`src/rtl/pc_stack_unit_if.sv`:
```
// Sequencer-facing bus of the PC/return-stack unit: step/op controls in, PC and stack status out.
// Latency: none; plain wires, the unit registers everything.
// Backpressure: none; the sequencer pulses step at most once per machine cycle.
// Optional: STACK_TRAP_EN adds the trap pulse to the bus.
interface pc_stack_unit_if #(
  parameter int PL_W  = 6,
  parameter int PU_W  = 4,
  parameter int DEPTH = 5
);
  logic                         step;
  logic [2:0]                   op;
  logic [PL_W-1:0]              target;
  logic [PU_W-1:0]              page_in;
  logic [PU_W+PL_W-1:0]         pc;
  logic [$clog2(DEPTH+1)-1:0]   depth;
  logic                         stk_full;
  logic                         stk_empty;
  logic                         ovf_sticky;
  logic                         unf_sticky;
`ifdef STACK_TRAP_EN
  logic                         trap;
`endif

  modport master (
    output step, op, target, page_in,
    input  pc, depth, stk_full, stk_empty, ovf_sticky, unf_sticky
`ifdef STACK_TRAP_EN
    , input trap
`endif
  );

  modport slave (
    input  step, op, target, page_in,
    output pc, depth, stk_full, stk_empty, ovf_sticky, unf_sticky
`ifdef STACK_TRAP_EN
    , output trap
`endif
  );
endinterface

```
`src/rtl/pc_stack_unit.sv`:
```
// Program counter (page field + XNOR shift-counter low field) with LPG prefix and return stack.
// Latency: one cycle; all outputs are registered and show the result of the last stepped edge.
// Backpressure: none; step=0 freezes every register, the core sequencer paces the unit.
// Optional: define STACK_TRAP_EN to vector stack overflow/underflow to TRAP_VEC with a trap pulse.
module pc_stack_unit #(
  parameter int                    PL_W      = 6,
  parameter int                    PU_W      = 4,
  parameter int                    TAP       = 1,
  parameter int                    DEPTH     = 5,
  parameter logic [PU_W-1:0]       CALL_PAGE = '1,
  parameter logic [PU_W+PL_W-1:0]  TRAP_VEC  = '0
) (
  input  logic               clk,
  input  logic               rst,
  pc_stack_unit_if.slave     bus
);
  localparam int PC_W = PU_W + PL_W;
  localparam int DW   = $clog2(DEPTH + 1);
  localparam int IW   = (DEPTH > 1) ? $clog2(DEPTH) : 1;
  localparam logic [DW-1:0] DEPTH_V = DW'(DEPTH);

  localparam logic [2:0] OP_JMP  = 3'd1;
  localparam logic [2:0] OP_CALL = 3'd2;
  localparam logic [2:0] OP_RET  = 3'd3;
  localparam logic [2:0] OP_LPG  = 3'd4;

  logic [PU_W-1:0] pu_q;
  logic [PL_W-1:0] pl_q;
  logic [PU_W-1:0] page_q;
  logic            pfx_q;
  logic [PC_W-1:0] stk_q [DEPTH];
  logic [DW-1:0]   depth_q;
  logic            ovf_q;
  logic            unf_q;

  logic            is_full;
  logic            is_empty;
  logic [IW-1:0]   top_idx;
  logic [IW-1:0]   push_idx;
  logic [PC_W-1:0] top_q;
  logic [PC_W-1:0] ret_addr;
  logic [PU_W-1:0] call_pu;

  // Next value of the low field in sequential flow; all-ones maps to itself.
  function automatic logic [PL_W-1:0] adv(input logic [PL_W-1:0] v);
    return {~(v[0] ^ v[TAP]), v[PL_W-1:1]};
  endfunction

  // Stack addressing and call/return values derived from current state.
  always_comb begin
    is_full  = (depth_q == DEPTH_V);
    is_empty = (depth_q == '0);
    top_idx  = IW'(depth_q - DW'(1));
    push_idx = IW'(depth_q);
    top_q    = stk_q[top_idx];
    ret_addr = {pu_q, adv(pl_q)};
    call_pu  = pfx_q ? page_q : CALL_PAGE;
  end

`ifdef STACK_TRAP_EN
  logic trap_q;
`else
  logic unused_trap_vec;
  assign unused_trap_vec = ^TRAP_VEC;
`endif

  // State update: reset wins, otherwise one instruction per stepped edge.
  always_ff @(posedge clk) begin
`ifdef STACK_TRAP_EN
    trap_q <= 1'b0;
`endif
    if (rst) begin
      pu_q    <= '0;
      pl_q    <= '0;
      page_q  <= '0;
      pfx_q   <= 1'b0;
      depth_q <= '0;
      ovf_q   <= 1'b0;
      unf_q   <= 1'b0;
      for (int i = 0; i < DEPTH; i++) stk_q[i] <= '0;
    end else if (bus.step) begin
      // The prefix only survives into the op right after LPG.
      pfx_q <= 1'b0;
      case (bus.op)
        OP_JMP: begin
          pl_q <= bus.target;
          if (pfx_q) pu_q <= page_q;
        end
        OP_CALL: begin
          pl_q <= bus.target;
          pu_q <= call_pu;
          if (!is_full) begin
            stk_q[push_idx] <= ret_addr;
            depth_q         <= depth_q + DW'(1);
          end else begin
            ovf_q <= 1'b1;
`ifdef STACK_TRAP_EN
            {pu_q, pl_q} <= TRAP_VEC;
            trap_q       <= 1'b1;
`else
            // Drop the oldest return address so the newest calls stay reachable.
            for (int i = 0; i < DEPTH - 1; i++) stk_q[i] <= stk_q[i+1];
            stk_q[DEPTH-1] <= ret_addr;
`endif
          end
        end
        OP_RET: begin
          if (!is_empty) begin
            {pu_q, pl_q} <= top_q;
            depth_q      <= depth_q - DW'(1);
          end else begin
            unf_q <= 1'b1;
`ifdef STACK_TRAP_EN
            {pu_q, pl_q} <= TRAP_VEC;
            trap_q       <= 1'b1;
`else
            {pu_q, pl_q} <= '0;
`endif
          end
        end
        OP_LPG: begin
          page_q <= bus.page_in;
          pfx_q  <= 1'b1;
          pl_q   <= adv(pl_q);
        end
        default: pl_q <= adv(pl_q);
      endcase
    end
  end

  assign bus.pc         = {pu_q, pl_q};
  assign bus.depth      = depth_q;
  assign bus.stk_full   = is_full;
  assign bus.stk_empty  = is_empty;
  assign bus.ovf_sticky = ovf_q;
  assign bus.unf_sticky = unf_q;
`ifdef STACK_TRAP_EN
  assign bus.trap       = trap_q;
`endif
endmodule

```
`src/flat_wrapper.sv`:
```
// flat-port wrapper written by rule: the top's interface ports become plain ports
module pc_stack_unit_flat 
#(
  parameter int                    PL_W      = 6,
  parameter int                    PU_W      = 4,
  parameter int                    TAP       = 1,
  parameter int                    DEPTH     = 5,
  parameter logic [PU_W-1:0]       CALL_PAGE = '1,
  parameter logic [PU_W+PL_W-1:0]  TRAP_VEC  = '0
)
  (clk, rst, bus_step, bus_op, bus_target, bus_page_in, bus_pc, bus_depth, bus_stk_full, bus_stk_empty, bus_ovf_sticky, bus_unf_sticky);
  pc_stack_unit_if #(.PL_W(PL_W), .PU_W(PU_W), .DEPTH(DEPTH)) bus_i ();
  input  logic clk;
  input  logic rst;
  input wire logic [$bits(bus_i.step)-1:0] bus_step;
  input wire logic [$bits(bus_i.op)-1:0] bus_op;
  input wire logic [$bits(bus_i.target)-1:0] bus_target;
  input wire logic [$bits(bus_i.page_in)-1:0] bus_page_in;
  output wire logic [$bits(bus_i.pc)-1:0] bus_pc;
  output wire logic [$bits(bus_i.depth)-1:0] bus_depth;
  output wire logic [$bits(bus_i.stk_full)-1:0] bus_stk_full;
  output wire logic [$bits(bus_i.stk_empty)-1:0] bus_stk_empty;
  output wire logic [$bits(bus_i.ovf_sticky)-1:0] bus_ovf_sticky;
  output wire logic [$bits(bus_i.unf_sticky)-1:0] bus_unf_sticky;
  assign bus_i.step = bus_step;
  assign bus_i.op = bus_op;
  assign bus_i.target = bus_target;
  assign bus_i.page_in = bus_page_in;
  assign bus_pc = bus_i.pc;
  assign bus_depth = bus_i.depth;
  assign bus_stk_full = bus_i.stk_full;
  assign bus_stk_empty = bus_i.stk_empty;
  assign bus_ovf_sticky = bus_i.ovf_sticky;
  assign bus_unf_sticky = bus_i.unf_sticky;
  pc_stack_unit #(.PL_W(PL_W), .PU_W(PU_W), .TAP(TAP), .DEPTH(DEPTH), .CALL_PAGE(CALL_PAGE), .TRAP_VEC(TRAP_VEC)) u_core (.clk(clk), .rst(rst), .bus(bus_i));
endmodule
```
`config.mk`:
```
export PLATFORM = ihp-sg13g2
export DESIGN_NAME = pc_stack_unit_flat
export DESIGN_NICKNAME = d
export VERILOG_FILES = /design/src/rtl/pc_stack_unit_if.sv /design/src/rtl/pc_stack_unit.sv /design/src/flat_wrapper.sv
export SDC_FILE = /design/constraint.sdc
export NUM_CORES = 1
export LEC_CHECK = 0
export BUFFER_PORTS_ARGS = -buffer_cell sg13g2_buf_4
export CORE_MARGIN = 30
export CORE_UTILIZATION = 53
export DETAILED_ROUTE_END_ITERATION = 8
export PLACE_DENSITY = 0.75
export SETUP_SLACK_MARGIN = 0.15
export SYNTH_ARGS = -nofsm -noshare
export SYNTH_HDL_FRONTEND = slang
export SYNTH_SLANG_ARGS = --single-unit
```
`constraint.sdc`:
```
create_clock -name clk -period 1.2 [get_ports clk]
set_clock_uncertainty 0.15 [all_clocks]
set_input_delay 0.12 -clock clk [delete_from_list [all_inputs] [get_ports clk]]
set_output_delay 0.12 -clock clk [all_outputs]
set_load 0.05 [all_outputs]
```
==> results of run 1 <==
## stage by stage
stage / cell area, sq um / utilization [%] / power [mW]
floorplan: 8610 / - / 3.95
global placement: 9240 / 62.6 / 4.06
detailed placement: 9240 / 62.6 / 4.07
CTS: 10700 / 72.4 / 6.00
global route: 11100 / 75.3 / 6.21
finish: 11100 / 75.3 / 6.06
## worst reg2reg max path, stage by stage, from the launching register on
cell and delay (ps):
dfrbpq_2 200, buf_4 80, buf_8 70, buf_16 70, nand2b_2 130, buf_2 100, nor3_2 90, buf_2 110
buf_8 80, a22oi_1 100, inv_1 50
## power groups by stage
stage / registers [mW] / logic, mW / clock network [mW]
5_1_grt: 3.68 / 0.528 / 2.01
3_5_place_dp: 3.71 / 0.357 / 0
3_3_place_gp: 3.71 / 0.351 / 0
6_report: 3.68 / 0.497 / 1.89
4_1_cts: 3.67 / 0.440 / 1.89
2_1_floorplan: 3.70 / 0.250 / 0
## per-layer routing
layer,GRT usage [%],vias to the layer above,wire (microns)
Metal1,-,2117,-
Metal2,18.8,2107,9940
Metal3,11.7,233,8240
Metal4,0.252,2,1450
Metal5,0,-,7
## final cells by class
| cell class | instances | area [sq um] |
|---|---|---|
| clock buffers | 30 | 486 |
| fillers | 559 | 3640 |
| inverters | 28 | 165 |
| multi-input cells | 329 | 3480 |
| flip-flops and latches | 80 | 3930 |
| tie cells | 80 | 581 |
| repair buffers | 168 | 2460 |
## cell families after synthesis
family | after synthesis | synth area share (%)
flip-flops | 80 | 49.5
multiplexers | 17 | 3.89
buffers and inverters | 83 | 9.62
AND/OR/NAND/NOR | 174 | 18.1
XOR/XNOR | 6 | 1.10
other | 1 | 0.0916
AO/OA/AOI/OAI | 132 | 17.7
## cell usage in the layout, fill, tap and decap left out, drive strengths merged, types with 2 or more instances in the layout
master and n:
tiehi 80, nand2b 9, dfrbpq 80, nand3b 3
nand3 2, a22oi 57, buf 181, xnor2 5
a21oi 28, dlygate4sd3 16, inv 28, nor4 9
nor3 5, a21o 3, or2 6, o21ai 29
mux2 17, a221oi 15, nand2 77, or4 2
nor2b 12, nor2 46
## registers in the layout, indices dropped and copies added, names as in the netlist
signal,flops
u_core.pl_q,6
u_core.bus.unf_sticky,1
u_core.pu_q,4
u_core.stk_q,60
u_core.page_q,4
u_core.bus.depth,3
u_core.pfx_q,1
u_core.bus.ovf_sticky,1
## path summary, 6_finish.rpt
kind / start / endpoint / slack (ps)
max: u_core.bus.depth[1]$_SDFFE_PP0P_ / u_core.stk_q[4][3]$_DFFE_PP_ / -160
min: bus_step / u_core.pl_q[3]$_SDFFE_PP0P_ / 50
max reg2reg: u_core.bus.depth[1]$_SDFFE_PP0P_ / u_core.stk_q[4][3]$_DFFE_PP_ / -160
min reg2reg: u_core.stk_q[0][8]$_DFFE_PP_ / u_core.stk_q[0][8]$_DFFE_PP_ / 150
## what timing repair did
item,in CTS,in global routing
pin swaps,31,35
endpoints found under the setup margin,84,86
setup buffers,18,11
gates resized for setup,80,52
hold buffers,17,0
gates cloned,0,0
hold endpoints to repair,24,0
==> metrics.md, run 1 <==
| Metric | Value |
|---|---|
| Share of the clock period used by the worst path | 113% |
| Tightest Pin Transition | 231 ps |
| Status | finished with violations |
| Share of cells above drive strength 1 | about a quarter |
| CP arrival | 1430 ps |
| CTS tree | done |
| Crit path cell chain | buf_4 -> buf_8 -> buf_16 -> nand2b_2 -> buf_2 -> nor3_2 -> buf_2 -> buf_8 -> a22oi_1 -> inv_1 |
| Place WS | -128 ps |
| Clock-pin slew on the worst setup and hold paths | roughly 40 ps |
| Global-route wire length before repair | roughly 29000 microns |
| ANT cells | 0 |
| Fmax | between 700 and 800 MHz |
| WP depth | 10 |
| Maximum root-to-sink buffer count | 2 |
| Bufs and invs on worst path | 7 |
| Total number of yosys warnings | 2 |
| Setup violators final | 74 |
| Period minus WS final | around 1400 ps |
| I/O Buffers | 32 |
| Kind of end point of the critical path | flop |
| Worst R2R Path Depth | 10 |
| P_int | about 5 mW |
| PwrDens | approximately 550 nW/um^2 |
| Required @ worst endpoint | between 1000 and 1500 ps |
| Detailed Route WL | 19600 microns |
| Routed length per instance | 27.5 microns |
| Sum Neg Setup Slack | -4050 ps |
| Post-DP HPWL | about 13000 microns |
| Number of distinct library cells after synthesis | 34 |
| Switching Fraction | around 18% |
| Via count | between 4000 and 5000 |
| Initial DRT Pass Iterations | 5 |
| Combinational Power Share | slightly above 8% |
| Hold Fails Final Rpt | 0 |
| Root buffer cell | buf_4 |
| GRT Total Usage | approximately 7.5% |
| Insertion delay to the later sink of the worst-skew pair | about 340 ps |
| CP startpoint kind | flop |
| Ys flop type | dfrbpq_1 |
| Most numerous cell in the Yosys netlist | dfrbpq_1 |
| Hold/Removal Path Class | in2reg |
| Cell family with most CP delay | buffers and inverters |
| DR iter-0 viols | around 300 |
| Gpl congestion | 0.517 |
| RSZ-0062 raised after global routing | true |
| Die X | 182 microns |
| Max-fanout violation count | 1 |
| Synth area leader | dfrbpq_1 |
| Die Height | 182 microns |
| Antenna violations before repair | 0 |
| Synth top area share | about half |
| Clock H-tree levels | 4 |
| Largest net degree at the start of global routing | 17 |
| CP max stage delay | about 200 ps |
| Top Ports | 33 |
| Vias per cell | a little over 6 |
| Final WS setup | -161 ps |
| Final ANT Viol Nets | 0 |
| Synth area leaders | dfrbpq_1 (49%), a22oi_1 (7.8%), nand2_1 (7.0%) |
| Placed cell count | about 640 |
| Synth Cell Area | 7920 sq um |
| Static Leak | between 300 and 400 nW |
| Yosys reg bits | 80 |
| Reg power frac | between 60 and 70% |
| Peak supply drop | around 0.014 V |
| Max stage delay cell, worst path | dfrbpq_2 |
| P&R area growth vs syn | 40.2% |
| Commonest cells in the netlist | dfrbpq_1 (80), nand2_1 (76), a22oi_1 (57) |
| Seq/Total Area, Yosys | between 40% and 50% |
| Rel. slew slack | a little over 90% |
| Full die area | ~33000 sq um |
| Core Region | approximately 15000 sq um |
| Minimum hold slack | approximately 48 ps |
| Slew Limit Fails | 0 |
| Gate Count Post-Synth | a little under 500 |
| Max-Cap Viols | 0 |
| Rows | 32 |
| Worst-path maximum fanout | 8 |
| Fin cells | roughly 720 |
| Final nets | slightly above 700 |
| Failing checks | max-fanout violations, negative setup slack |
| Clock Power Share | between 30% and 40% |
| Crit Path Class | reg2reg |
| Number of global-route vias before repair | ~4300 |
| DR DRC count | 0 |
| Syn_area_per_cell | approximately 16 sq um |
| Starting density of the core | a little over half |
| Global route total overflow | 0 |
| Sw power | ~1.1 mW |
| Num CTS Buffers | 17 |
| Tapcells | 0 |
| Hold path depth | 4 |
| CTS Sinks | 80 |
No activity file was read; power rests on OpenSTA's default activity.
==> run 2: changes to the inputs <==
- ABC_AREA: not set -> 1
- PLACE_DENSITY: 0.75 -> 0.74
==> metrics.md, run 2 <==
| Metric | Value |
|---|---|
| Worst R2R Path Depth | 10 (unchanged) |
| Tightest Pin Transition | 286 ps (+55.5 ps) |
| ANT cells | 0 (unchanged) |
| Status | finished with violations |
| Fillers | 616 (+10%) |
| Switching Fraction | 17.6% (+0.020 points) |
| Sum Neg Setup Slack | -2300 ps (+1740 ps) |
| RSZ-0062 raised after global routing | true |
| CP startpoint kind | flop |
| Die Height | 183 microns (+0.42%) |
| Placed cell count | 714 (+12%) |
| Max-fanout violation count | 1 (unchanged) |
| Place WS | -47.4 ps (+81.0 ps) |
| Most numerous cell in the Yosys netlist | nand2_1 |
| GR Util Metal3 | 11.6% (-0.089 points) |
| Max stage delay cell, worst path | dfrbpq_2 |
| Rel. slew slack | 88.6% (-2.2 points) |
| Crit path cell chain | buf_8 -> nor3_2 -> buf_2 -> buf_8 -> nand2_2 -> nand2_2 -> nor2b_2 -> buf_1 -> nand2_2 -> a21oi_2 |
| Initial DRT Pass Iterations | 5 (unchanged) |
| Fmax | 777 MHz (+5.7%) |
| Routed length per instance | 24.0 microns (-13%) |
| Final ANT Viol Nets | 0 (unchanged) |
| Top Ports | 33 (unchanged) |
| Gpl congestion | 0.502 (-2.8%) |
| Setup violators final | 52 (-30%) |
| Synth Cell Area | 8020 sq um (+1.3%) |
| CTS Sinks | 80 (unchanged) |
| Final WS setup | -86.7 ps (+73.9 ps) |
| WP depth | 10 (unchanged) |
| Worst-path maximum fanout | 5 (-3) |
| Critical R2R Launch | u_core.bus.depth[0]$_SDFFE_PP0P_ |
| Starting density of the core | 54.2% (+0.46 points) |
| Global-route wire length before repair | 28800 microns (+0.83%) |
| Post-DP HPWL | 13600 microns (+3.5%) |
| CP max stage delay | 240 ps (+40 ps) |
| Clock-pin slew on the worst setup and hold paths | 40 ps (about the same) |
| Clock Power Share | 31.3% (about the same) |
| Most frequent cells in the layout | nand2_1 (122), tiehi (80), dfrbpq_1 (69) |
| Static Leak | 322 nW (-5.3%) |
| Gate Count Post-Synth | 561 (+14%) |
| CTS tree | done |
| Synth top area share | 48.9% (-0.62 points) |
| Seq/Total Area, Yosys | 48.9% (-0.62 points) |
| Largest net degree at the start of global routing | 17 (unchanged) |
| Worst Hold Launch | bus_step |
| Routing usage on Metal4 | 0.0924% (-0.16 points) |
| Hold/Removal Path Class | in2reg |
| Antenna violations before repair | 0 (unchanged) |
| Combinational Power Share | 8.4% (+0.2 points) |
| Max-Cap Viols | 0 (unchanged) |
| Vias per cell | 5.72 (-8.3%) |
| GRT Total Usage | 7.50% (+0.015 points) |
| Num CTS Buffers | 17 (unchanged) |
| Crit Path Class | reg2reg |
| Peak supply drop | 0.00893 V (-34%) |
| Via count | 4539 (+1.8%) |
| Cell family with most CP delay | buffers and inverters |
| Number of global-route vias before repair | 4456 (+4.4%) |
| Final nets | 797 (+11%) |
| Synth area leader | dfrbpq_1 |
| GR peak layer | Metal2 |
| Number of distinct library cells after synthesis | 27 (-21%) |
| Syn_area_per_cell | 14.3 sq um (-11%) |
| Full die area | 33500 sq um (+0.84%) |
| Fin cells | 794 (+11%) |
| Die X | 183 microns (+0.42%) |
| Commonest cells in the netlist | nand2_1 (143), dfrbpq_1 (80), a21oi_1 (63) |
| Sw power | 1.07 mW (+0.79%) |
| Reg power frac | 60.3% (-0.3 points) |
| I/O Buffers | 32 (unchanged) |
| Clock H-tree levels | 4 (unchanged) |
| Top reg by flops | u_core.stk_q |
| CP arrival | 1350 ps (-80 ps) |
| Yosys reg bits | 80 (unchanged) |
| Root buffer cell | buf_4 |
| Tapcells | 0 (unchanged) |
| Max reg flops | 60 (unchanged) |
| Commonest non-fill, non-tap cell in the layout | nand2_1 |
| R2R setup slack | -90 ps (+70 ps) |
| DR iter-0 viols | 331 (+10%) |
| Insertion delay to the later sink of the worst-skew pair | 340 ps (about the same) |
| Kind of end point of the critical path | flop |
| DR DRC count | 0 (unchanged) |
| Period minus WS final | 1290 ps (-73.9 ps) |
| Critical Path Start | u_core.bus.depth[0]$_SDFFE_PP0P_ |
| Bufs and invs on worst path | 4 (-3) |
| Slew Limit Fails | 0 (unchanged) |
| Required @ worst endpoint | 1270 ps (about the same) |
| CP most frequent cell | nand2_2 |
| Post-layout util | 75.9% (+0.60 points) |
| P&R area growth vs syn | 40.1% (about the same) |
| Share of cells above drive strength 1 | 24.8% (-1.6 points) |
| Synth area leaders | dfrbpq_1 (49%), nand2_1 (13%), a21oi_1 (7.1%) |
| Hold Fails Final Rpt | 0 (unchanged) |
| Detailed Route WL | 19100 microns (-2.9%) |
| Metal2 Resource Use GR | 19.2% (+0.35 points) |
| Crit path capture | u_core.bus.depth[0]$_SDFFE_PP0P_ |
| Failing checks | max-fanout violations, negative setup slack |
| Total number of yosys warnings | 2 (unchanged) |
| P_int | 5.03 mW (+0.65%) |
| Maximum root-to-sink buffer count | 2 (unchanged) |
| Global route total overflow | 0 (unchanged) |
| Biggest regs | u_core.stk_q (60), u_core.pl_q (6) |
| R2R Path End | u_core.bus.depth[0]$_SDFFE_PP0P_ |
| Core Region | 14800 sq um (+0.39%) |
| Ys flop type | dfrbpq_1 |
| Minimum hold slack | 13.0 ps (-35.2 ps) |
| Share of the clock period used by the worst path | 107% (-6.2 points) |
| Rows | 32 (unchanged) |
| PwrDens | 543 nW/um^2 (-0.51%) |
[run 2: changes by cell type in the layout (fill, tap and decap cells not counted), sizes merged, moves of 7 or more]
cell,before,now
mux2,17,0
buf,181,174
nand3,2,21
inv,28,35
a22oi,57,22
nor4,9,0
nand2b,9,23
a221oi,15,0
o21ai,29,49
nand2,77,150
a21oi,28,63
nor2,46,58
[run 2: worst min-delay path by stage]
stage | end | cells after the start
after floorplan | u_core.page_q[0]$_SDFFE_PP0P_ | 2
after global placement | u_core.stk_q[0][3]$_DFFE_PP_ | 2
after detailed placement | u_core.stk_q[6][8]$_DFFE_PP_ | 2
after CTS | u_core.stk_q[4][0]$_DFFE_PP_ | 7
after global routing | u_core.pfx_q$_SDFFE_PP0P_ | 4
final | u_core.pfx_q$_SDFFE_PP0P_ | 4
[run 2: timing repair]
| action | in CTS | in global routing |
|---|---|---|
| resized for setup | 62 | 58 |
| hold endpoints to repair | 16 | 1 |
| setup endpoints to repair | 82 | 93 |
| hold buffers | 16 | 1 |
| pin swaps | 22 | 18 |
| setup buffers | 19 | 13 |
[run 2: kinds of logic after synthesis]
logic type                Yosys count  share of synthesized area [%]
AOI/OAI and AO/OA                 136                           16.0
xor gates and xnor gates            2                          0.362
buffers and inverters              71                           7.87
DFF                                80                           48.9
other                               1                         0.0905
and+or+nand+nor                   271                           26.9
[run 2: power groups by stage]
| stage | Clock, mW | Sequential [mW] | Combinational (mW) |
|---|---|---|---|
| 2_1_floorplan | 0 | 3.71 | 0.218 |
| 3_3_place_gp | 0 | 3.71 | 0.358 |
| 3_5_place_dp | 0 | 3.71 | 0.366 |
| 4_1_cts | 1.93 | 3.67 | 0.451 |
| 5_1_grt | 2.03 | 3.68 | 0.551 |
| 6_report | 1.91 | 3.68 | 0.513 |
[run 2: worst min-delay path: stages]
cell     delay [ps]
buf_4            70
nand4_1          50
buf_1           150
a21oi_1          80
[run 2: area by class of cell]
cell class | instances | area (sq um) | share of cell area, %
Multi-Input combinational cell | 409 | 3670 | 32.6
Clock buffer | 32 | 501 | 4.46
Sequential cell | 80 | 3940 | 35.1
Inverter | 35 | 230 | 2.05
Tie cell | 80 | 581 | 5.17
Timing Repair Buffer | 158 | 2320 | 20.7
[run 2: per-layer routing]
metal   wire length (microns)  vias to the layer above
Metal5                      0                        -
Metal2                   9840                     2055
Metal4                   1230                        0
Metal1                      -                     2281
Metal3                   7980                      203
[run 2: stage by stage]
stage / instance area (sq um) / power, mW
floorplan: 8650 / 3.93
detailed placement: 9470 / 4.08
finish: 11200 / 6.10
global route: 11200 / 6.27
CTS: 10800 / 6.05
global placement: 9470 / 4.07
